This run uses the ASAP7 PDK with modified .lib files. The gates' delay, capacitance and power values were changed, so the results differ from those of the original ASAP7. The other PDK files (.lef, .gds, wire RC) are unchanged.

<file path="src/rtl/wbu_commit_pkg.sv">
// Shared types and constants for the write-back/commit stage.
// Defaults here size the standard core configuration.
package wbu_commit_pkg;

    localparam int NUM_CH_DEF      = 2;
    localparam int SEQ_W_DEF       = 4;
    localparam int XLEN_DEF        = 64;
    localparam int IRQ_NUM_DEF     = 6;
    localparam int SYNC_STAGES_DEF = 2;

    typedef logic [SEQ_W_DEF-1:0] seq_t;

    // Synchronous exception causes as reported on commit_cause.
    localparam logic [XLEN_DEF-1:0] CAUSE_INSN_MISALIGNED = 64'd0;
    localparam logic [XLEN_DEF-1:0] CAUSE_INSN_FAULT      = 64'd1;
    localparam logic [XLEN_DEF-1:0] CAUSE_ILLEGAL_INSN    = 64'd2;
    localparam logic [XLEN_DEF-1:0] CAUSE_BREAKPOINT      = 64'd3;
    localparam logic [XLEN_DEF-1:0] CAUSE_LOAD_FAULT      = 64'd5;
    localparam logic [XLEN_DEF-1:0] CAUSE_STORE_FAULT     = 64'd7;
    localparam logic [XLEN_DEF-1:0] CAUSE_ECALL_U         = 64'd8;
    localparam logic [XLEN_DEF-1:0] CAUSE_ECALL_S         = 64'd9;
    localparam logic [XLEN_DEF-1:0] CAUSE_ECALL_M         = 64'd11;

    // Bit positions of the interrupt lines in irq_asyn / irq_syn.
    localparam int IRQ_MSIP = 0;
    localparam int IRQ_MEIP = 1;
    localparam int IRQ_MTIP = 2;
    localparam int IRQ_SSIP = 3;
    localparam int IRQ_SEIP = 4;
    localparam int IRQ_STIP = 5;

endpackage

</file>
<file path="src/rtl/wbu_commit_if.sv">
// Result-channel bundle between the execution units and the commit stage.
// Fields are flattened per channel, channel i occupying slice i.
interface wbu_commit_if #(
    parameter int NUM_CH = 2,
    parameter int SEQ_W  = 4,
    parameter int XLEN   = 64
);

    logic [NUM_CH-1:0]       valid;
    logic [NUM_CH-1:0]       ready;
    logic [NUM_CH*SEQ_W-1:0] seq;
    logic [NUM_CH*XLEN-1:0]  pc;
    logic [NUM_CH*5-1:0]     rd;
    logic [NUM_CH-1:0]       dest_wen;
    logic [NUM_CH*XLEN-1:0]  data;
    logic [NUM_CH-1:0]       trap_valid;
    logic [NUM_CH*XLEN-1:0]  trap_cause;

    modport master (
        output valid, seq, pc, rd, dest_wen, data, trap_valid, trap_cause,
        input  ready
    );

    modport slave (
        input  valid, seq, pc, rd, dest_wen, data, trap_valid, trap_cause,
        output ready
    );

endinterface

</file>
<file path="src/rtl/wbu_hold_slot.sv">
// Holding slot for one result channel: captures an offered result and
// keeps it until it retires or the pipeline is flushed.
module wbu_hold_slot #(
    parameter int SEQ_W = 4,
    parameter int XLEN  = 64
) (
    input  logic             clk,
    input  logic             rst_n,
    input  logic             capture,
    input  logic             clear,
    input  logic             flush,
    input  logic [SEQ_W-1:0] load_seq,
    input  logic [XLEN-1:0]  load_pc,
    input  logic [4:0]       load_rd,
    input  logic             load_dest_wen,
    input  logic [XLEN-1:0]  load_data,
    input  logic             load_trap,
    input  logic [XLEN-1:0]  load_cause,
    output logic             hold_v,
    output logic [SEQ_W-1:0] seq,
    output logic [XLEN-1:0]  pc,
    output logic [4:0]       rd,
    output logic             dest_wen,
    output logic [XLEN-1:0]  data,
    output logic             trap,
    output logic [XLEN-1:0]  cause
);

    // Capture wins over clear so a retiring slot reloads in the same cycle.
    always_ff @(posedge clk or negedge rst_n) begin
        if (!rst_n) begin
            hold_v <= 1'b0;
        end else if (flush) begin
            hold_v <= 1'b0;
        end else if (capture) begin
            hold_v <= 1'b1;
        end else if (clear) begin
            hold_v <= 1'b0;
        end
    end

    // NOTE: payload is deliberately not reset; hold_v alone qualifies it.
    always_ff @(posedge clk) begin
        if (capture) begin
            seq      <= load_seq;
            pc       <= load_pc;
            rd       <= load_rd;
            dest_wen <= load_dest_wen;
            data     <= load_data;
            trap     <= load_trap;
            cause    <= load_cause;
        end
    end

endmodule

</file>
<file path="src/rtl/wbu_sync.sv">
// One flop stage of an interrupt synchroniser; chain instances for depth.
module wbu_sync #(
    parameter int WIDTH = 1
) (
    input  logic             clk,
    input  logic             rst_n,
    input  logic [WIDTH-1:0] d,
    output logic [WIDTH-1:0] q
);

    // NOTE: non-blocking so each chained stage samples its neighbour's pre-edge value.
    always_ff @(posedge clk or negedge rst_n) begin
        if (!rst_n) begin
            q <= '0;
        end else begin
            q <= d;
        end
    end

endmodule

</file>
<file path="src/rtl/wbu_commit.sv">
// Multi-channel commit stage: retires one result per cycle in tag order,
// drives the GPR write and CSR commit ports, flush, and synchronised IRQs.
module wbu_commit
    import wbu_commit_pkg::*;
#(
    parameter int NUM_CH      = NUM_CH_DEF,
    parameter int SEQ_W       = SEQ_W_DEF,
    parameter int XLEN        = XLEN_DEF,
    parameter int IRQ_NUM     = IRQ_NUM_DEF,
    parameter int SYNC_STAGES = SYNC_STAGES_DEF
) (
    input  logic               clk,
    input  logic               rst_n,
    wbu_commit_if.slave        ch,
    input  logic               csr_jump_flag,
    input  logic [IRQ_NUM-1:0] irq_asyn,
    output logic [IRQ_NUM-1:0] irq_syn,
    output logic               gpr_wen,
    output logic [4:0]         gpr_rd,
    output logic [XLEN-1:0]    gpr_wdata,
    output logic               commit_valid,
    output logic [XLEN-1:0]    commit_pc,
    output logic               commit_trap,
    output logic [XLEN-1:0]    commit_cause,
    output logic               flush_flag,
    output logic [SEQ_W-1:0]   exp_seq
);

    logic [NUM_CH-1:0] hold_v;
    logic [NUM_CH-1:0] match;
    logic [NUM_CH-1:0] grant;
    logic [NUM_CH-1:0] capture;
    logic [NUM_CH-1:0] slot_dest_wen;
    logic [NUM_CH-1:0] slot_trap;
    logic [SEQ_W-1:0]  slot_seq   [NUM_CH];
    logic [XLEN-1:0]   slot_pc    [NUM_CH];
    logic [4:0]        slot_rd    [NUM_CH];
    logic [XLEN-1:0]   slot_data  [NUM_CH];
    logic [XLEN-1:0]   slot_cause [NUM_CH];

    logic              sel_dest_wen;
    logic [4:0]        sel_rd;
    logic [XLEN-1:0]   sel_data;

    assign flush_flag = csr_jump_flag;

    // A channel may refill when its slot is empty or is retiring right now.
    assign ch.ready = {NUM_CH{~flush_flag}} & (~hold_v | grant);
    assign capture  = ch.valid & ch.ready;

    for (genvar i = 0; i < NUM_CH; i++) begin : g_slot
        wbu_hold_slot #(
            .SEQ_W (SEQ_W),
            .XLEN  (XLEN)
        ) u_slot (
            .clk           (clk),
            .rst_n         (rst_n),
            .capture       (capture[i]),
            .clear         (grant[i]),
            .flush         (flush_flag),
            .load_seq      (ch.seq[i*SEQ_W +: SEQ_W]),
            .load_pc       (ch.pc[i*XLEN +: XLEN]),
            .load_rd       (ch.rd[i*5 +: 5]),
            .load_dest_wen (ch.dest_wen[i]),
            .load_data     (ch.data[i*XLEN +: XLEN]),
            .load_trap     (ch.trap_valid[i]),
            .load_cause    (ch.trap_cause[i*XLEN +: XLEN]),
            .hold_v        (hold_v[i]),
            .seq           (slot_seq[i]),
            .pc            (slot_pc[i]),
            .rd            (slot_rd[i]),
            .dest_wen      (slot_dest_wen[i]),
            .data          (slot_data[i]),
            .trap          (slot_trap[i]),
            .cause         (slot_cause[i])
        );

        assign match[i] = hold_v[i] & (slot_seq[i] == exp_seq);
    end

    // Scan high to low so the lowest matching index is the last to write.
    // NOTE: every output gets a default before the loop so no latch is inferred.
    always_comb begin
        grant        = '0;
        commit_valid = 1'b0;
        commit_pc    = '0;
        commit_trap  = 1'b0;
        commit_cause = '0;
        sel_dest_wen = 1'b0;
        sel_rd       = '0;
        sel_data     = '0;
        for (int i = NUM_CH - 1; i >= 0; i--) begin
            if (match[i]) begin
                grant        = '0;
                grant[i]     = 1'b1;
                commit_valid = 1'b1;
                commit_pc    = slot_pc[i];
                commit_trap  = slot_trap[i];
                commit_cause = slot_cause[i];
                sel_dest_wen = slot_dest_wen[i];
                sel_rd       = slot_rd[i];
                sel_data     = slot_data[i];
            end
        end
    end

    // x0 is hardwired to zero and a trapping instruction must not update state.
    assign gpr_wen   = commit_valid & sel_dest_wen & ~commit_trap & (sel_rd != 5'd0);
    assign gpr_rd    = sel_rd;
    assign gpr_wdata = sel_data;

    // A retire still advances the tag during a flush; the allocator restarts from here.
    always_ff @(posedge clk or negedge rst_n) begin
        if (!rst_n) begin
            exp_seq <= '0;
        end else if (commit_valid) begin
            exp_seq <= exp_seq + 1'b1;
        end
    end

    logic [SYNC_STAGES:0][IRQ_NUM-1:0] irq_stage;

    assign irq_stage[0] = irq_asyn;

    for (genvar s = 0; s < SYNC_STAGES; s++) begin : g_sync
        wbu_sync #(
            .WIDTH (IRQ_NUM)
        ) u_sync (
            .clk   (clk),
            .rst_n (rst_n),
            .d     (irq_stage[s]),
            .q     (irq_stage[s+1])
        );
    end

    assign irq_syn = irq_stage[SYNC_STAGES];

endmodule

</file>
<file path="src/flat_wrapper.sv">
// flat-port wrapper written by rule: the top's interface ports become plain ports
module wbu_commit_flat import wbu_commit_pkg::*;
#(
    parameter int NUM_CH      = NUM_CH_DEF,
    parameter int SEQ_W       = SEQ_W_DEF,
    parameter int XLEN        = XLEN_DEF,
    parameter int IRQ_NUM     = IRQ_NUM_DEF,
    parameter int SYNC_STAGES = SYNC_STAGES_DEF
)
  (clk, rst_n, csr_jump_flag, irq_asyn, irq_syn, gpr_wen, gpr_rd, gpr_wdata, commit_valid, commit_pc, commit_trap, commit_cause, flush_flag, exp_seq, ch_valid, ch_seq, ch_pc, ch_rd, ch_dest_wen, ch_data, ch_trap_valid, ch_trap_cause, ch_ready);
  wbu_commit_if #(.NUM_CH(NUM_CH), .SEQ_W(SEQ_W), .XLEN(XLEN)) ch_i ();
  input  logic clk;
  input  logic rst_n;
  input  logic csr_jump_flag;
  input  logic [IRQ_NUM-1:0] irq_asyn;
  output logic [IRQ_NUM-1:0] irq_syn;
  output logic gpr_wen;
  output logic [4:0] gpr_rd;
  output logic [XLEN-1:0] gpr_wdata;
  output logic commit_valid;
  output logic [XLEN-1:0] commit_pc;
  output logic commit_trap;
  output logic [XLEN-1:0] commit_cause;
  output logic flush_flag;
  output logic [SEQ_W-1:0] exp_seq;
  input wire logic [$bits(ch_i.valid)-1:0] ch_valid;
  input wire logic [$bits(ch_i.seq)-1:0] ch_seq;
  input wire logic [$bits(ch_i.pc)-1:0] ch_pc;
  input wire logic [$bits(ch_i.rd)-1:0] ch_rd;
  input wire logic [$bits(ch_i.dest_wen)-1:0] ch_dest_wen;
  input wire logic [$bits(ch_i.data)-1:0] ch_data;
  input wire logic [$bits(ch_i.trap_valid)-1:0] ch_trap_valid;
  input wire logic [$bits(ch_i.trap_cause)-1:0] ch_trap_cause;
  output wire logic [$bits(ch_i.ready)-1:0] ch_ready;
  assign ch_i.valid = ch_valid;
  assign ch_i.seq = ch_seq;
  assign ch_i.pc = ch_pc;
  assign ch_i.rd = ch_rd;
  assign ch_i.dest_wen = ch_dest_wen;
  assign ch_i.data = ch_data;
  assign ch_i.trap_valid = ch_trap_valid;
  assign ch_i.trap_cause = ch_trap_cause;
  assign ch_ready = ch_i.ready;
  wbu_commit #(.NUM_CH(NUM_CH), .SEQ_W(SEQ_W), .XLEN(XLEN), .IRQ_NUM(IRQ_NUM), .SYNC_STAGES(SYNC_STAGES)) u_core (.clk(clk), .rst_n(rst_n), .ch(ch_i), .csr_jump_flag(csr_jump_flag), .irq_asyn(irq_asyn), .irq_syn(irq_syn), .gpr_wen(gpr_wen), .gpr_rd(gpr_rd), .gpr_wdata(gpr_wdata), .commit_valid(commit_valid), .commit_pc(commit_pc), .commit_trap(commit_trap), .commit_cause(commit_cause), .flush_flag(flush_flag), .exp_seq(exp_seq));
endmodule
</file>
<file path="config.mk">
export PLATFORM = asap7
export DESIGN_NAME = wbu_commit_flat
export DESIGN_NICKNAME = d
export VERILOG_FILES = /design/src/rtl/wbu_commit_pkg.sv /design/src/rtl/wbu_commit_if.sv /design/src/rtl/wbu_hold_slot.sv /design/src/rtl/wbu_sync.sv /design/src/rtl/wbu_commit.sv /design/src/flat_wrapper.sv
export SDC_FILE = /design/constraint.sdc
export NUM_CORES = 1
export LEC_CHECK = 0
export BUFFER_PORTS_ARGS = -buffer_cell BUFx2_ASAP7_75t_R
export CORE_ASPECT_RATIO = 1.25
export CORE_UTILIZATION = 54
export CORNER = WC
export CTS_BUF_LIST = BUFx16f_ASAP7_75t_R
export CTS_CLUSTER_DIAMETER = 15
export DETAILED_ROUTE_END_ITERATION = 16
export PLACE_DENSITY = 0.92
export SLEW_MARGIN = 20
export SYNTH_ARGS = -nofsm -noshare
export SYNTH_HDL_FRONTEND = slang
export SYNTH_HIERARCHICAL = 1
export SYNTH_MINIMUM_KEEP_SIZE = 0
export SYNTH_SLANG_ARGS = --single-unit
export WC_NLDM_LIB_FILES = /design/modified/asap7sc7p5t_AO_RVT_SS_nldm_211120.lib /design/modified/asap7sc7p5t_INVBUF_RVT_SS_nldm_220122.lib /design/modified/asap7sc7p5t_OA_RVT_SS_nldm_211120.lib /design/modified/asap7sc7p5t_SIMPLE_RVT_SS_nldm_211120.lib /design/modified/asap7sc7p5t_SEQ_RVT_SS_nldm_220123.lib
</file>
<file path="constraint.sdc">
# times in ps, capacitances in fF
create_clock -name clk -period 800 [get_ports clk]
set_input_delay 200 -clock clk [delete_from_list [all_inputs] [get_ports clk]]
set_output_delay 200 -clock clk [all_outputs]
set_load 2 [all_outputs]
</file>
<file path="asap7_excerpts/config.mk">
# Some lines of asap7/config.mk
# The design's config.mk overrides what is set with ?=.
export DONT_USE_CELLS          = *x1p*_ASAP7* *xp*_ASAP7*
export DONT_USE_CELLS          += SDF* ICG*
export MIN_ROUTING_LAYER       ?= M2
export MIN_CLK_ROUTING_LAYER   ?= M4
export MAX_ROUTING_LAYER       ?= M7
</file>
<file path="asap7_excerpts/tech.lef">
# Some lines of asap7/lef/asap7_tech_1x_201209.lef
LAYER M2
  TYPE ROUTING ;
  DIRECTION HORIZONTAL ;
  WIDTH 0.018 ;
  PITCH 0.045 0.036 ;
END M2
LAYER M3
  TYPE ROUTING ;
  DIRECTION VERTICAL ;
  PITCH 0.036 ;
  WIDTH 0.018 ;
END M3
LAYER M4
  TYPE ROUTING ;
  DIRECTION HORIZONTAL ;
  PITCH 0.048 ;
  WIDTH 0.024 ;
END M4
LAYER M5
  TYPE ROUTING ;
  DIRECTION VERTICAL ;
  PITCH 0.048 ;
  WIDTH 0.024 ;
END M5
LAYER M6
  TYPE ROUTING ;
  DIRECTION HORIZONTAL ;
  PITCH 0.064 ;
  WIDTH 0.032 ;
END M6
LAYER M7
  TYPE ROUTING ;
  DIRECTION VERTICAL ;
  PITCH 0.064 ;
  WIDTH 0.032 ;
  TYPE ROUTING ;
  DIRECTION VERTICAL ;
END M7
# Some lines of asap7/lef/asap7sc7p5t_28_R_1x_220121a.lef
SITE asap7sc7p5t
  CLASS CORE ;
  SIZE 0.054 BY 0.270 ;
END asap7sc7p5t
</file>
<file path="asap7_excerpts/setRC.tcl">
# Some lines of asap7/setRC.tcl
# kohm/um and fF/um, for estimates until the routed wires are extracted.
set_layer_rc -layer M2 -resistance 4.62311E-02 -capacitance 1.84542E-01
set_layer_rc -layer M3 -resistance 3.63251E-02 -capacitance 1.53955E-01
set_layer_rc -layer M4 -resistance 2.03083E-02 -capacitance 1.89434E-01
set_layer_rc -layer M5 -resistance 1.93005E-02 -capacitance 1.71593E-01
set_layer_rc -layer M6 -resistance 1.18619E-02 -capacitance 1.76146E-01
set_layer_rc -layer M7 -resistance 1.25311E-02 -capacitance 1.47030E-01
set_wire_rc -signal -resistance 3.23151E-02 -capacitance 1.73323E-01
set_wire_rc -clock -resistance 5.13971E-02 -capacitance 1.44549E-01
</file>
<file path="asap7_excerpts/modified/cells.lib">
/* modified .lib (not the original values) */
/* Excerpt of the modified library that the flow read. Cells: for some kinds of gate, the type with
   the most instances after synthesis of the first run. Some cells of the worst setup path after
   synthesis of the first run are included. Delay tables are given for some arcs of that path, cut
   to the rows and columns near its slews and loads. Where several tables fit an arc's edges, the
   slowest sets its delay; tables that set no delay on this path are left out. Further tables are
   examples, with their first few index points only. Units and nominal conditions, the same in each
   file, are given once. Everything else is left out. */
/* /design/modified/asap7sc7p5t_AO_RVT_SS_nldm_211120.lib (modified) */
library (asap7sc7p5t_AO_RVT_SS_nldm_211120) {
  delay_model : table_lookup;
  capacitive_load_unit (1,ff);
  leakage_power_unit : "1pW";
  time_unit : "1ps";
  voltage_unit : "1V";
  nom_voltage : 0.63;
  lu_table_template (delay_template_7x7_x1) {
    variable_1 : input_net_transition;
    variable_2 : total_output_net_capacitance;
  }
  power_lut_template (power_template_7x7_x1) {
    variable_1 : input_transition_time;
    variable_2 : total_output_net_capacitance;
  }
  cell (AO21x1_ASAP7_75t_R) {
    area : 0.08748;
    leakage_power () {
      value : 893.519;
    }
    pin (Y) {
      direction : output;
      function : "(A1 * A2) + (B)";
      internal_power () {
        related_pin : "B";
        when : "(!A1 * !A2)";
        rise_power (power_template_7x7_x1) {
          index_1 ("5, 10, 20");
          index_2 ("0.72, 1.44, 2.88");
          values ( \
            "0.0817417, 0.0844232, 0.0864725", \
            "0.0793739, 0.0821592, 0.0844022", \
            "0.0750205, 0.0774849, 0.0802754" \
          );
        }
      }
    }
    pin (A1) {
      direction : input;
      capacitance : 0.535086;
    }
    pin (A2) {
      direction : input;
      capacitance : 0.549382;
    }
    pin (B) {
      direction : input;
      capacitance : 0.550307;
    }
  }
  cell (AO32x1_ASAP7_75t_R) {
    area : 0.11664;
    pin (Y) {
      direction : output;
      function : "(A1 * A2 * A3) + (B1 * B2)";
      timing () {
        related_pin : "B1";
        timing_sense : positive_unate;
        timing_type : combinational;
        when : "(A1 * A2 * !A3 * B2)";
        cell_fall (delay_template_7x7_x1) {
          index_1 ("5, 10, 20, 40");
          index_2 ("0.72, 1.44");
          values ( \
            "55.5541, 62.4256", \
            "57.108, 64.0057", \
            "60.6104, 67.5229", \
            "68.7157, 75.6039" \
          );
        }
      }
    }
    pin (A1) {
      direction : input;
      capacitance : 0.485657;
    }
    pin (A2) {
      direction : input;
      capacitance : 0.398168;
    }
    pin (A3) {
      direction : input;
      capacitance : 0.4484;
    }
    pin (B1) {
      direction : input;
      capacitance : 0.432008;
    }
    pin (B2) {
      direction : input;
      capacitance : 0.388018;
    }
  }
}
/* /design/modified/asap7sc7p5t_INVBUF_RVT_SS_nldm_220122.lib (modified) */
library (asap7sc7p5t_INVBUF_RVT_SS_nldm_211120) {
  lu_table_template (delay_template_7x7_x1) {
    variable_1 : input_net_transition;
    variable_2 : total_output_net_capacitance;
  }
  cell (BUFx12f_ASAP7_75t_R) {
    area : 0.26244;
    pin (Y) {
      direction : output;
      function : "A";
      timing () {
        related_pin : "A";
        timing_sense : positive_unate;
        timing_type : combinational;
        cell_fall (delay_template_7x7_x1) {
          index_1 ("5, 10, 20, 40");
          index_2 ("5.76, 11.52, 23.04, 46.08");
          values ( \
            "20.3749, 23.3774, 28.3515, 37.153", \
            "21.9288, 24.9133, 29.9592, 38.7518", \
            "24.991, 27.9845, 32.9756, 41.7868", \
            "30.8785, 33.9407, 38.9635, 47.7914" \
          );
        }
      }
    }
    pin (A) {
      direction : input;
      capacitance : 2.58919;
    }
  }
  cell (BUFx3_ASAP7_75t_R) {
    area : 0.08748;
    leakage_power () {
      value : 1612.44;
    }
    pin (Y) {
      direction : output;
      function : "A";
    }
    pin (A) {
      direction : input;
      capacitance : 0.699371;
    }
  }
  cell (INVx1_ASAP7_75t_R) {
    area : 0.04374;
    leakage_power () {
      value : 445.51;
    }
    pin (Y) {
      direction : output;
      function : "!A";
      timing () {
        related_pin : "A";
        timing_sense : negative_unate;
        timing_type : combinational;
        cell_rise (delay_template_7x7_x1) {
          index_1 ("5, 10, 20");
          index_2 ("0.72, 1.44");
          values ( \
            "9.24051, 13.5997", \
            "10.8861, 15.2753", \
            "14.1453, 18.6268" \
          );
        }
      }
    }
    pin (A) {
      direction : input;
      capacitance : 0.509314;
    }
  }
}
/* /design/modified/asap7sc7p5t_OA_RVT_SS_nldm_211120.lib (modified) */
library (asap7sc7p5t_OA_RVT_SS_nldm_211120) {
  lu_table_template (delay_template_7x7_x1) {
    variable_1 : input_net_transition;
    variable_2 : total_output_net_capacitance;
  }
  cell (OA21x2_ASAP7_75t_R) {
    area : 0.10206;
    leakage_power () {
      value : 1572.28;
    }
    pin (Y) {
      direction : output;
      function : "(A1 * B) + (A2 * B)";
      timing () {
        related_pin : "A1";
        timing_sense : positive_unate;
        timing_type : combinational;
        cell_rise (delay_template_7x7_x1) {
          index_1 ("5, 10, 20");
          index_2 ("1.44, 2.88, 5.76");
          values ( \
            "26.5736, 31.6796, 40.5914", \
            "27.921, 33.034, 41.9487", \
            "30.959, 36.0476, 44.9691" \
          );
        }
      }
    }
    pin (A1) {
      direction : input;
      capacitance : 0.477095;
    }
    pin (A2) {
      direction : input;
      capacitance : 0.504919;
    }
    pin (B) {
      direction : input;
      capacitance : 0.494395;
    }
  }
}
/* /design/modified/asap7sc7p5t_SIMPLE_RVT_SS_nldm_211120.lib (modified) */
library (asap7sc7p5t_SIMPLE_RVT_SS_nldm_211120) {
  lu_table_template (delay_template_7x7_x1) {
    variable_1 : input_net_transition;
    variable_2 : total_output_net_capacitance;
  }
  power_lut_template (power_template_7x7_x1) {
    variable_1 : input_transition_time;
    variable_2 : total_output_net_capacitance;
  }
  cell (AND2x4_ASAP7_75t_R) {
    area : 0.1458;
    pin (Y) {
      direction : output;
      function : "(A * B)";
      timing () {
        related_pin : "A";
        timing_sense : positive_unate;
        timing_type : combinational;
        cell_fall (delay_template_7x7_x1) {
          index_1 ("20, 40");
          index_2 ("5.76, 11.52, 23.04");
          values ( \
            "31.5537, 38.0643, 49.9864", \
            "37.5473, 44.0392, 55.9818" \
          );
        }
      }
    }
    pin (A) {
      direction : input;
      capacitance : 0.943285;
    }
    pin (B) {
      direction : input;
      capacitance : 0.905724;
    }
  }
  cell (AND4x1_ASAP7_75t_R) {
    area : 0.10206;
    leakage_power () {
      value : 622.53;
    }
    pin (Y) {
      direction : output;
      function : "(A * B * C * D)";
    }
    pin (A) {
      direction : input;
      capacitance : 0.54753;
    }
    pin (B) {
      direction : input;
      capacitance : 0.505832;
    }
    pin (C) {
      direction : input;
      capacitance : 0.502236;
    }
    pin (D) {
      direction : input;
      capacitance : 0.521216;
    }
  }
  cell (NOR2x1_ASAP7_75t_R) {
    area : 0.08748;
    leakage_power () {
      value : 500.436;
    }
    pin (Y) {
      direction : output;
      function : "(!A * !B)";
      timing () {
        related_pin : "A";
        timing_sense : negative_unate;
        timing_type : combinational;
        cell_rise (delay_template_7x7_x1) {
          index_1 ("5, 10");
          index_2 ("0.72, 1.44, 2.88");
          values ( \
            "18.5465, 24.7311, 36.9654", \
            "20.7171, 26.9477, 39.2322" \
          );
        }
      }
      internal_power () {
        related_pin : "B";
        rise_power (power_template_7x7_x1) {
          index_1 ("5, 10, 20");
          index_2 ("0.72, 1.44, 2.88");
          values ( \
            "0.234573, 0.237986, 0.239861", \
            "0.228283, 0.232378, 0.235804", \
            "0.22321, 0.226541, 0.231655" \
          );
        }
      }
    }
    pin (A) {
      direction : input;
      capacitance : 1.13765;
    }
    pin (B) {
      direction : input;
      capacitance : 1.15634;
    }
  }
  cell (OR5x1_ASAP7_75t_R) {
    area : 0.11664;
    leakage_power () {
      value : 619.801;
    }
    pin (Y) {
      direction : output;
      function : "(A) + (B) + (C) + (D) + (E)";
      timing () {
        related_pin : "D";
        timing_sense : positive_unate;
        timing_type : combinational;
        cell_fall (delay_template_7x7_x1) {
          index_1 ("20, 40, 80");
          index_2 ("1.44, 2.88, 5.76");
          values ( \
            "66.9535, 76.3526, 91.5222", \
            "69.7138, 79.1064, 94.2858", \
            "74.4823, 83.8461, 99.0133" \
          );
        }
      }
    }
    pin (A) {
      direction : input;
      capacitance : 0.589331;
    }
    pin (B) {
      direction : input;
      capacitance : 0.530382;
    }
    pin (C) {
      direction : input;
      capacitance : 0.528497;
    }
    pin (D) {
      direction : input;
      capacitance : 0.530058;
    }
    pin (E) {
      direction : input;
      capacitance : 0.575437;
    }
  }
  cell (TIEHIx1_ASAP7_75t_R) {
    area : 0.04374;
    leakage_power () {
      value : 0.507834;
    }
    pin (H) {
      direction : output;
      function : "1";
    }
  }
  cell (XNOR2x1_ASAP7_75t_R) {
    area : 0.17496;
    pin (Y) {
      direction : output;
      function : "(A * B) + (!A * !B)";
      timing () {
        related_pin : "A";
        timing_sense : positive_unate;
        timing_type : combinational;
        when : "B";
        cell_fall (delay_template_7x7_x1) {
          index_1 ("80, 160");
          index_2 ("0.72, 1.44");
          values ( \
            "39.6442, 42.9046", \
            "49.7225, 53.1705" \
          );
        }
      }
    }
    pin (A) {
      direction : input;
      capacitance : 1.43489;
    }
    pin (B) {
      direction : input;
      capacitance : 1.44398;
    }
  }
  cell (XOR2x2_ASAP7_75t_R) {
    area : 0.16038;
    leakage_power () {
      value : 1612.85;
    }
    pin (Y) {
      direction : output;
      function : "(A * !B) + (!A * B)";
    }
    pin (A) {
      direction : input;
      capacitance : 0.872673;
    }
    pin (B) {
      direction : input;
      capacitance : 0.928191;
    }
  }
}
/* /design/modified/asap7sc7p5t_SEQ_RVT_SS_nldm_220123.lib (modified) */
library (asap7sc7p5t_SEQ_RVT_SS_nldm_220123) {
  lu_table_template (delay_template_7x7) {
    variable_1 : input_net_transition;
    variable_2 : total_output_net_capacitance;
  }
  power_lut_template (passive_power_template_7x1) {
    variable_1 : input_transition_time;
  }
  cell (DFFASRHQNx1_ASAP7_75t_R) {
    area : 0.37908;
    pin (QN) {
      direction : output;
      function : "IQN";
      timing () {
        related_pin : "CLK";
        timing_sense : non_unate;
        timing_type : rising_edge;
        cell_fall (delay_template_7x7) {
          index_1 ("5, 10, 20");
          index_2 ("2.88, 5.76");
          values ( \
            "132.984, 159.288", \
            "135.36, 161.646", \
            "140.074, 166.372" \
          );
        }
      }
    }
    pin (CLK) {
      direction : input;
      capacitance : 0.47738;
    }
    pin (D) {
      direction : input;
      capacitance : 0.580592;
    }
    pin (RESETN) {
      direction : input;
      capacitance : 0.774428;
    }
    pin (SETN) {
      direction : input;
      capacitance : 1.12905;
    }
    ff (IQN,IQNN) {
      clear : "!SETN";
      clocked_on : "CLK";
      next_state : "!D";
      preset : "!RESETN";
    }
  }
  cell (DFFHQNx1_ASAP7_75t_R) {
    area : 0.2916;
    leakage_power () {
      value : 1479.67;
    }
    pin (QN) {
      direction : output;
      function : "IQN";
    }
    pin (CLK) {
      direction : input;
      capacitance : 0.491302;
      internal_power () {
        when : "(!D * !QN)";
        fall_power (passive_power_template_7x1) {
          index_1 ("5, 10, 20");
          values ( \
            "0.446789, 0.444707, 0.440651" \
          );
        }
      }
    }
    pin (D) {
      direction : input;
      capacitance : 0.577199;
    }
    ff (IQN,IQNN) {
      clocked_on : "CLK";
      next_state : "!D";
    }
  }
}
</file>
Results with the modified .lib:
Cells and area after synthesis of the first run, for the excerpt's cell types --
Cells by type:
- INVx1 | count 420, total area 18.371 um^2
- NOR2x1 | count 409, total area 35.779 um^2
- DFFHQNx1 | count 406, total area 118.390 um^2
- AO21x1 | count 246, total area 21.520 um^2
- BUFx3 | count 217, total area 18.983 um^2
- AO32x1 | count 198, total area 23.095 um^2
- BUFx12f | count 27, total area 7.086 um^2
- DFFASRHQNx1 | count 18, total area 6.823 um^2
- XOR2x2 | count 8, total area 1.283 um^2
- OA21x2 | count 6, total area 0.612 um^2
- TIEHIx1 | count 5, total area 0.219 um^2
- XNOR2x1 | count 4, total area 0.700 um^2
- OR5x1 | count 2, total area 0.233 um^2
- AND4x1 | count 2, total area 0.204 um^2
- AND2x4 | count 1, total area 0.146 um^2
- other types (14) | count 298, total area 28.650 um^2
- all cells | count 2267, total area 282.094 um^2

Worst setup path after synthesis of the first run, arc by arc --
Ideal clock, no wire load.
Start of the path: path type register to output, launch clock arrival 0.0 ps
Arcs:
- DFFASRHQNx1 | timing arc CLK to QN, edge in and out rise to fall, slew at the input 0.0 ps, load 5.76 fF, arc delay 156.9 ps
- XNOR2x1 | timing arc A to Y, edge in and out fall to fall, slew at the input 111.3 ps, load 0.53 fF, arc delay 42.7 ps
- OR5x1 | timing arc D to Y, edge in and out fall to fall, slew at the input 24.9 ps, load 2.47 fF, arc delay 74.3 ps
- AND2x4 | timing arc A to Y, edge in and out fall to fall, slew at the input 37.5 ps, load 5.88 fF, arc delay 36.9 ps
- BUFx12f | timing arc A to Y, edge in and out fall to fall, slew at the input 18.4 ps, load 25.88 fF, arc delay 33.6 ps
- BUFx12f | timing arc A to Y, edge in and out fall to fall, slew at the input 26.3 ps, load 4.32 fF, arc delay 26.1 ps
- AO32x1 | timing arc B1 to Y, edge in and out fall to fall, slew at the input 10.1 ps, load 0.70 fF, arc delay 56.9 ps
- BUFx3 | timing arc A to Y, edge in and out fall to fall, slew at the input 24.2 ps, load 2.00 fF, arc delay 28.3 ps
At the end point: arrival time 455.8 ps, required time 600.0 ps, slack 144.2 ps

Results with the modified .lib:
==> impl_metrics.yaml, run 1 <==
run_status:
  outcome: "finished clean"
cells_and_area:
  syn2layout_area_growth_pct: 11.66
  antenna_cells: 0
  nets: 3058
  layoutNonFillerInstCount: 2844
  final_core_util_pct: 60.80
  drive_gt1_share_pct: 34.90
detailed_routing:
  wl_m4_mm: 1.161
  ant_nets: 0
  drc_errors: 0
  m3_length_mm: 3.099
  wl_per_cell_um: 2.448
  drt_first_pass_iters: 4
  totalWireLength_mm: 6.962
  vias: 20570
  wl_m2_mm: 2.200
  first_iter_violations: 623
  viasPerCell: 7.234
placed_design:
  dpl.hpwl_mm: 5.208
  portBuffers: 629
  place_inst: 2781
  place_congestion: 0.6051
clocking:
  cts_buffer_depth: 3
  tritoncts: "built"
  cts_root_buf: "BUFx16f"
  insertion_delay_ps: 99
  htreeDepth: 1
  cts_buffers: 21
  holdBufCountCts: 0
  clock_sinks: 424
  clkTransAtPathRegs_ps: 24
yosys:
  synthCells: 2267
  synth.avg_cell_area_um2: 0.1244
  synth_seq_area_share_pct: 44.39
  yosys_most_used_dff: "DFFHQNx1"
  async_reset_ff_share_pct: 4.245
  syn_area_um2: 282.1
  ys_types: 29
  synth_seq_cells: 424
  synth_warnings: 37
timing:
  hold_violations: 0
  post-route-period-util_pct: 99.37
  setup-violations-final: 0
  fin_crit_ps: 794.9
  skew_ps: 15.32
  slew_headroom_pct: 41.79
  rsz0062_at_grt: "yes"
  whs_ps: 85.18
  fmax_ghz: 1.258
  drv_slew: 0
  worst_pin_slew_ps: 186.3
global_route:
  overflow: 0
  grt_pass1_vias: 19270
  grt_start_max_net_pins: 150
  grt_pass1_wl_mm: 10.19
  grt_usage_pct: 12.64
setup_path:
  crit_path_end_kind: "output pin"
  critPathMaxFanout: 54
  cp.required_ps: 600
  timing.rr.start: "u_core/exp_seq[0]"
  reg2regPathDepth: 11
  arrival_ps: 595
  worst_setup_path_start_kind: "flip-flop"
  path_class: "reg2out"
  worst-r2r-setup-slack_ps: 103
  r2r_end: "u_core/g_slot[1].u_slot/pc[15]"
floorplanning:
  core.rowCount: 94
  die-width_um: 22.44
  die_y_um: 27.55
  start_util_pct: 54.45
  die_area_um2: 618.4
  coreArea_um2: 518.1
  io_pins: 630
power:
  cellLeakagePower_nw: 2012
  ir_worst_vdd_uv: 2709
  total_power_w: 0.001441
  powerDensity_nw_per_um2: 4574
hold_path:
  hold_path.class: "reg2reg"
  hold_depth: 1
  hp-start: "u_core/g_sync[0].u_sync/q[0]"
  min_to: "u_core/g_sync[1].u_sync/q[0]"
run:
  cap_violations: 0
[cells in the mapped netlist, types with 5 or more instances]
cell type    number  share of area [%]
AO32x1          198                8.2
BUFx12f          27                2.5
BUFx2            88                2.3
DFFHQNx1        406                 42
AO21x2          160                5.8
BUFx3           217                6.7
TIEHIx1           5              0.078
OA21x2            6               0.22
INVx3            12               0.31
BUFx6f           18               0.93
DFFASRHQNx1      18                2.4
NOR2x1          409                 13
INVx1           420                6.5
AO21x1          246                7.6
XOR2x2            8               0.45
[routing by layer]
metal / vias to the layer above / GRT usage (%) / part of all wire (%)
M7: - / 0 / 0
M6: 0 / 0 / 0.043
M5: 4 / 5.393 / 7.2
M4: 396 / 6.700 / 17
M3: 1988 / 24.05 / 45
M2: 10410 / 26.35 / 32
M1: 7777 / - / -
[report_power, final]
group | switching (W) | internal (W) | total [W]
sequential | 0.0000732 | 0.000631 | 0.000705
combinational | 0.000191 | 0.000213 | 0.000405
clock | 0.000184 | 0.000147 | 0.000331
[cell usage in the layout, fill, tap and decap left out, drive strengths merged]
master	instances
AND2	3
AND3	2
AND4	2
AND5	1
AO21	406
AO32	198
BUF	714
CKINVDC	2
DFFASRHQN	18
DFFHQN	406
INV	447
NOR2	409
OA21	6
OA211	3
OA22	1
OR2	1
OR4	1
OR5	2
TIEHI	18
XNOR2	8
XOR2	8
[worst max-delay path by stage]
stage | start | slack [ps] | cells past startpoint | endpoint
finish | u_core/exp_seq[1] | 5 | 7 | gpr_wdata[3]
floorplan | u_core/exp_seq[2] | 144 | 7 | gpr_rd[4]
global placement | u_core/exp_seq[2] | 71 | 6 | gpr_wdata[3]
global route | u_core/exp_seq[1] | -3 | 7 | gpr_wdata[1]
detailed placement | u_core/exp_seq[2] | 53 | 6 | gpr_wdata[48]
CTS | u_core/exp_seq[1] | 0.9 | 7 | gpr_wdata[47]
[cell families (layout without fill, tap and decap cells)]
kind of cell | after synthesis | after routing | synth area share (%)
buffers and inverters | 788 | 1163 | 19.52
flip-flops | 424 | 424 | 44.39
AND/OR/NAND/NOR | 420 | 421 | 13.09
other | 5 | 18 | 0.07753
XOR/XNOR | 16 | 16 | 0.9303
AO/OA/AOI/OAI | 614 | 614 | 22.00
[registers in the layout, indices dropped and copies added, names as in the netlist]
register	flops
u_core/g_slot.u_slot/trap	2
u_core/g_slot.u_slot/seq	8
u_core/g_sync.u_sync/q	12
u_core/g_slot.u_slot/data	128
u_core/g_slot.u_slot/pc	128
u_core/g_slot.u_slot/rd	10
u_core/g_slot.u_slot/dest_wen	2
u_core/exp_seq	4
u_core/g_slot.u_slot/cause	128
u_core/g_slot.u_slot/hold_v	2
[critical path, stage by stage, from the launching register on]
cell and delay (ps):
DFFASRHQNx1 128, BUFx3 41, XNOR2x1 27, OR5x1 65, AND2x6 39, BUFx12f 26, AO32x1 107, BUFx3 35
[what timing repair did]
| item | 4_1_cts | 5_1_grt |
|---|---|---|
| endpoints found under the setup margin | 183 | 153 |
| cloned | 0 | 4 |
| setup buffers | 11 | 10 |
| pin swaps | 10 | 11 |
| gates resized for setup | 5 | 18 |
[area by class of cell]
class / count / area, um^2
fill: 2142 / 203.1
inverter: 432 / 19.29
tap: 188 / 5.482
clock buffer: 21 / 6.736
clock inverter: 17 / 1.823
timing repair buffer: 693 / 53.68
multi-input combinational: 1051 / 102.0
sequential: 424 / 125.2
tie: 18 / 0.7873
[per-stage QoR]
stage / worst slack [ps] / area [um^2] / TNS (ps)
2_1_floorplan: 144.2 / 282.7 / 0
3_3_place_gp: 71.10 / 302.7 / 0
3_5_place_dp: 52.88 / 302.7 / 0
4_1_cts: 0.9023 / 312.3 / 0
5_1_grt: -2.977 / 315.0 / -9.953
6_report: 5.069 / 315.0 / 0
No activity file was read; power rests on OpenSTA's default activity.
==> run 2: changes to the inputs <==
Settings changed: PLACE_DENSITY 0.92 to unset, PLACE_DENSITY_LB_ADDON set to 0.08.
Results with the modified .lib:
==> run 2 against run 1 <==
Net effect: die area is the same; global-route usage grew 0.12 points; non-clock buffer count shrank 18; utilization grew 0.16 points; cell count shrank 0.53%; power grew 1.1%; combinational power shrank 2%; sequential share of layout area shrank 0.10 points; sequential power shrank 0.6%; wire length shrank 0.59%; critical path depth is the same; largest power group unchanged.
==> impl_metrics.yaml, run 2 (same netlist as run 1, synthesis figures left out) <==
run_status:
  outcome: "finished clean"
timing:
  fmax_ghz: 1.264
  fin_crit_ps: 791.0
  drv_slew: 0
  skew_ps: 14.95
  setup-violations-final: 0
  worst_pin_slew_ps: 189.0
  post-route-period-util_pct: 98.88
  hold_violations: 0
  finalWorstSetupSlack_ps: 8.970
  slew_headroom_pct: 40.94
detailed_routing:
  m3_length_mm: 2.775
  totalWireLength_mm: 6.921
  ant_nets: 0
  vias: 19640
  first_iter_violations: 572
  wl_m2_mm: 2.543
  drc_errors: 0
  drt_first_pass_iters: 4
  top_layer_used: "M5"
  wl_per_cell_um: 2.446
  wl_m4_mm: 1.028
  viasPerCell: 6.942
cells_and_area:
  nFillCells: 2873
  final-seq-area_um2: 125.2
  antenna_cells: 0
  layout_common_cells: "BUFx2 (639), INVx1 (419), NOR2x1 (409)"
  syn2layout_area_growth_pct: 11.95
  drive_gt1_share_pct: 34.72
  top_regs: "u_core/g_slot.u_slot/cause: 128 flops, u_core/g_slot.u_slot/data: 128 flops, u_core/g_slot.u_slot/pc: 128 flops"
  nets: 3042
  layout_commonest_cell: "BUFx2"
  multi_input_area_um2: 102.1
floorplanning:
  core.rowCount: 94
  io_pins: 630
  die_area_um2: 618.4
  die-width_um: 22.44
  die_y_um: 27.55
  start_util_pct: 54.45
  coreArea_um2: 518.1
setup_path:
  crit_path_end_kind: "output pin"
  reg2regPathDepth: 10
  r2r_end: "u_core/g_slot[0].u_slot/pc[7]"
  worst-r2r-setup-slack_ps: 42
  path_class: "reg2out"
  crit_end: "gpr_wdata[53]"
  cp.required_ps: 600
  cp-startpoint: "u_core/exp_seq[3]"
  timing.rr.start: "u_core/exp_seq[0]"
  critPathMaxFanout: 36
  arrival_ps: 591
  worst_setup_path_start_kind: "flip-flop"
run:
  cap_violations: 0
hold_path:
  hold_path.class: "reg2reg"
  hold_depth: 1
placed_design:
  dpl.hpwl_mm: 4.937
  place_congestion: 0.5846
  portBuffers: 629
  place_ws_ps: 47.83
power:
  p_seq_share_pct: 48.2
  total_power_w: 0.001456
  p_clk_share_pct: 24.5
  power_frac_comb_pct: 27.3
  p_sw_w: 0.0004465
  ir_worst_vdd_uv: 2421
  powerDensity_nw_per_um2: 4611
  sw_frac_of_total_pct: 30.66
  cellLeakagePower_nw: 2022
  internal_power_w: 0.001008
clocking:
  tritoncts: "built"
  clkTransAtPathRegs_ps: 28
  cts_root_buf: "BUFx16f"
  cts_buffer_depth: 3
  insertion_delay_ps: 97
  clock_sinks: 424
  cts_buffers: 22
  htreeDepth: 1
  holdBufCountCts: 0
global_route:
  grt_start_max_net_pins: 199
  grt_pass1_wl_mm: 10.14
  overflow: 0
  grt_usage_pct: 12.76
  grt_pass1_vias: 18460
==> run 2: cell count changes in the layout (fill, tap and decap cells not counted), sizes merged <==
cell	before	now
BUF	714	698
CKINVDC	2	4
INV	447	445
AND2	3	4
==> run 2: metrics by stage <==
step	TNS, ps	hold WS, ps	utilization, %	instances	cell area, um^2
global route	-3.717	86.38	60.96	2829	315.8
CTS	0	87.75	60.48	2818	313.3
detailed placement	0	92.00	58.35	2768	302.3
floorplan	0	90.06	-	2280	282.7
global placement	0	90.21	58.35	2768	302.3
finish	0	86.26	60.96	2829	315.8
==> run 2: per-layer routing <==
metal,track usage [%],up-vias
M7,0,-
M6,0,0
M5,6.251,0
M4,7.363,356
M3,21.65,1471
M2,28.56,10060
M1,-,7749
==> run 2: worst min path at each step <==
stage | from | endpoint | slack, ps
floorplan | u_core/g_sync[0].u_sync/q[0] | u_core/g_sync[1].u_sync/q[0] | 90
global placement | u_core/g_sync[0].u_sync/q[5] | u_core/g_sync[1].u_sync/q[5] | 90
detailed placement | u_core/g_sync[0].u_sync/q[1] | u_core/g_sync[1].u_sync/q[1] | 92
CTS | irq_asyn[1] | u_core/g_sync[0].u_sync/q[1] | 88
global route | irq_asyn[1] | u_core/g_sync[0].u_sync/q[1] | 86
finish | u_core/g_sync[0].u_sync/q[0] | u_core/g_sync[1].u_sync/q[0] | 86
==> run 2: area by class of cell <==
class	count	share of cell area (%)
clock inverter	17	0.8310
tap	188	1.736
clock buffer	23	2.336
multi-input combinational	1052	32.34
inverter	432	6.108
sequential	424	39.65
tie	18	0.2493
timing repair buffer	675	16.75
==> run 2: repair_timing <==
item	4_1_cts	5_1_grt
endpoints found under the hold margin	0	0
endpoints found under the setup margin	165	164
cloned	1	3
setup buffers	9	6
resized for setup	4	8
pin swaps	7	6
==> run 2: critical path, cell delays in order, from the launching register on <==
cell	delay [ps]
DFFASRHQNx1	128
BUFx3	38
XOR2x2	43
AND5x2	69
AND2x6	47
BUFx10	40
AO32x1	76
BUFx2	36
==> run 2: power by group through the flow <==
stage / Combinational, W / Sequential, W / Clock, W
after floorplan: 0.000337 / 0.000711 / 0
after global placement: 0.000372 / 0.000717 / 0
after detailed placement: 0.000375 / 0.000717 / 0
after CTS: 0.000383 / 0.000702 / 0.000360
after global routing: 0.000417 / 0.000707 / 0.000373
final: 0.000398 / 0.000701 / 0.000357
==> run 3: changes to the inputs <==
--- a/config.mk
+++ b/config.mk
@@ -9,2 +9,3 @@
 export CORE_ASPECT_RATIO = 1.25
+export CORE_MARGIN = 1.5
 export CORE_UTILIZATION = 54
--- a/constraint.sdc
+++ b/constraint.sdc
@@ -4,2 +4,2 @@
 set_output_delay 200 -clock clk [all_outputs]
-set_load 2 [all_outputs]
+set_load 5 [all_outputs]
Results with the modified .lib:
==> run 3 against run 2 <==
Net effect: combinational power rose by 5%; critical endpoint is now gpr_wdata[43]; cell count shrank 0.14%; largest cell class unchanged; power is 1.1% lower; utilization shrank 0.20 points; clock power shrank 9.8%; sequential share of layout area rose by 0.13 points; maximum frequency decreased by 0.25%; wire length is 6.3% higher; global-route usage decreased by 0.28 points; cell area down 0.33%; largest power group unchanged; non-clock buffer count up 1; count of clock-buffer cells in the layout is 2 lower.
==> impl_metrics.yaml, run 3 (same netlist as run 1, synthesis figures left out) <==
detailed_routing:
  drt_first_pass_iters: 4
  ant_nets: 0
  first_iter_violations: 561
  wl_m2_mm: 2.532
  wl_per_cell_um: 2.604
  m3_length_mm: 2.860
  viasPerCell: 6.975
  drc_errors: 0
  totalWireLength_mm: 7.355
  wl_m4_mm: 1.316
  vias: 19700
cells_and_area:
  multi_input_area_um2: 101.8
  layout_commonest_cell: "BUFx2"
  antenna_cells: 0
  final-seq-area_um2: 125.2
  top_regs: "u_core/g_slot.u_slot/cause: 128 flops, u_core/g_slot.u_slot/data: 128 flops, u_core/g_slot.u_slot/pc: 128 flops"
  nets: 3040
  final_core_util_pct: 60.76
  syn2layout_area_growth_pct: 11.58
  layout_common_cells: "BUFx2 (608), INVx1 (423), NOR2x1 (409)"
  drive_gt1_share_pct: 34.43
  nFillCells: 2833
placed_design:
  dpl.hpwl_mm: 5.569
  place_ws_ps: 61.56
  portBuffers: 629
  place_congestion: 0.5787
setup_path:
  crit_path_end_kind: "output pin"
  path_delay_family: "buffers and inverters"
  critPathMaxFanout: 85
  worst_setup_path_start_kind: "flip-flop"
  arrival_ps: 593
  path_class: "reg2out"
  timing.rr.start: "u_core/exp_seq[1]"
  cp-startpoint: "u_core/exp_seq[1]"
  cp.required_ps: 600
  path_common_cell: "BUFx2"
  crit_path_cell_trace: "BUFx3, BUFx2, XOR2x2, AND4x1, BUFx12, AO32x1, BUFx2"
  critPathSlowestCell: "DFFASRHQNx1"
  slowest_delay_ps: 128
  worst-path-buf-inv: 4
floorplanning:
  start_util_pct: 54.45
  coreArea_um2: 518.1
  die-width_um: 23.44
  io_pins: 630
  core.rowCount: 94
  die_y_um: 28.55
  die_area_um2: 669.4
timing:
  rsz0062_at_grt: "yes"
  fmax_ghz: 1.261
  finalWorstSetupSlack_ps: 6.965
  worst_pin_slew_ps: 206.6
  hold_violations: 0
  slew_headroom_pct: 35.45
  setup-violations-final: 0
  finalSetupTns_ps: 0
  fin_crit_ps: 793.0
  post-route-period-util_pct: 99.13
  drv_slew: 0
  skew_ps: 9.482
clocking:
  cts_buffers: 21
  cts_buffer_depth: 3
  clkTransAtPathRegs_ps: 24
  insertion_delay_ps: 92
  clock_sinks: 424
  htreeDepth: 1
  cts_root_buf: "BUFx16f"
  holdBufCountCts: 0
  tritoncts: "built"
run:
  cap_violations: 0
power:
  powerDensity_nw_per_um2: 4574
  ir_worst_vdd_uv: 2019
  cellLeakagePower_nw: 2046
global_route:
  overflow: 0
  grt_pass1_wl_mm: 10.63
  grt_usage_pct: 12.47
  grt_pass1_vias: 18240
  grt_start_max_net_pins: 199
hold_path:
  hold_path.class: "reg2reg"
  hp-start: "u_core/g_sync[0].u_sync/q[5]"
run_status:
  outcome: "finished clean"
run 3: changes by cell type in the layout (fill, tap and decap cells not counted), sizes merged:
cell and delta:
INV +2, AND2 -2, BUF -1, CKINVDC -3
run 3: area by class of cell:
type | instances | area share [%]
clock buffers | 21 | 2.140
flip-flops and latches | 424 | 39.78
multi-input cells | 1050 | 32.34
inverters | 432 | 6.128
well taps | 188 | 1.742
repair buffers | 676 | 17.20
tie cells | 18 | 0.2501
clock inverters | 16 | 0.4169
run 3: worst paths after layout:
path,endpoint,slack [ps],cells past startpoint
worst max-delay path,gpr_wdata[43],7,7
worst min-delay path,u_core/g_sync[1].u_sync/q[5],85,1
worst max register to register,u_core/g_slot[0].u_slot/cause[45],84,10
worst min register to register,u_core/g_sync[1].u_sync/q[5],85,1
max in group asynchronous,u_core/exp_seq[3],653,1
min in group asynchronous,u_core/g_sync[0].u_sync/q[0],104,1
run 3: timing repair:
item / in CTS / in global routing
gates resized for setup: 4 / 53
setup buffers: 6 / 3
pin swaps: 7 / 32
cloned: 0 / 4
setup endpoints to repair: 198 / 193
run 3: report_power, final:
part	internal (W)	switching, W
combinational	0.000210	0.000205
clock	0.000143	0.000179
sequential	0.000631	0.0000703
run 3: metal layers:
layer	GRT usage, %	vias to the layer above
M1	-	7740
M2	26.03	10010
M3	20.55	1551
M4	9.375	391
M5	6.598	12
M6	0.05476	2
M7	0	-
run 3: stage by stage:
stage	area [um^2]	power, W	hold WS, ps	std cells
2_1_floorplan	282.7	0.001070	90.06	2280
3_3_place_gp	302.3	0.001110	90.22	2773
3_5_place_dp	302.3	0.001114	91.15	2773
4_1_cts	310.9	0.001432	86.05	2816
5_1_grt	314.8	0.001481	86.31	2825
6_report	314.8	0.001440	85.22	2825
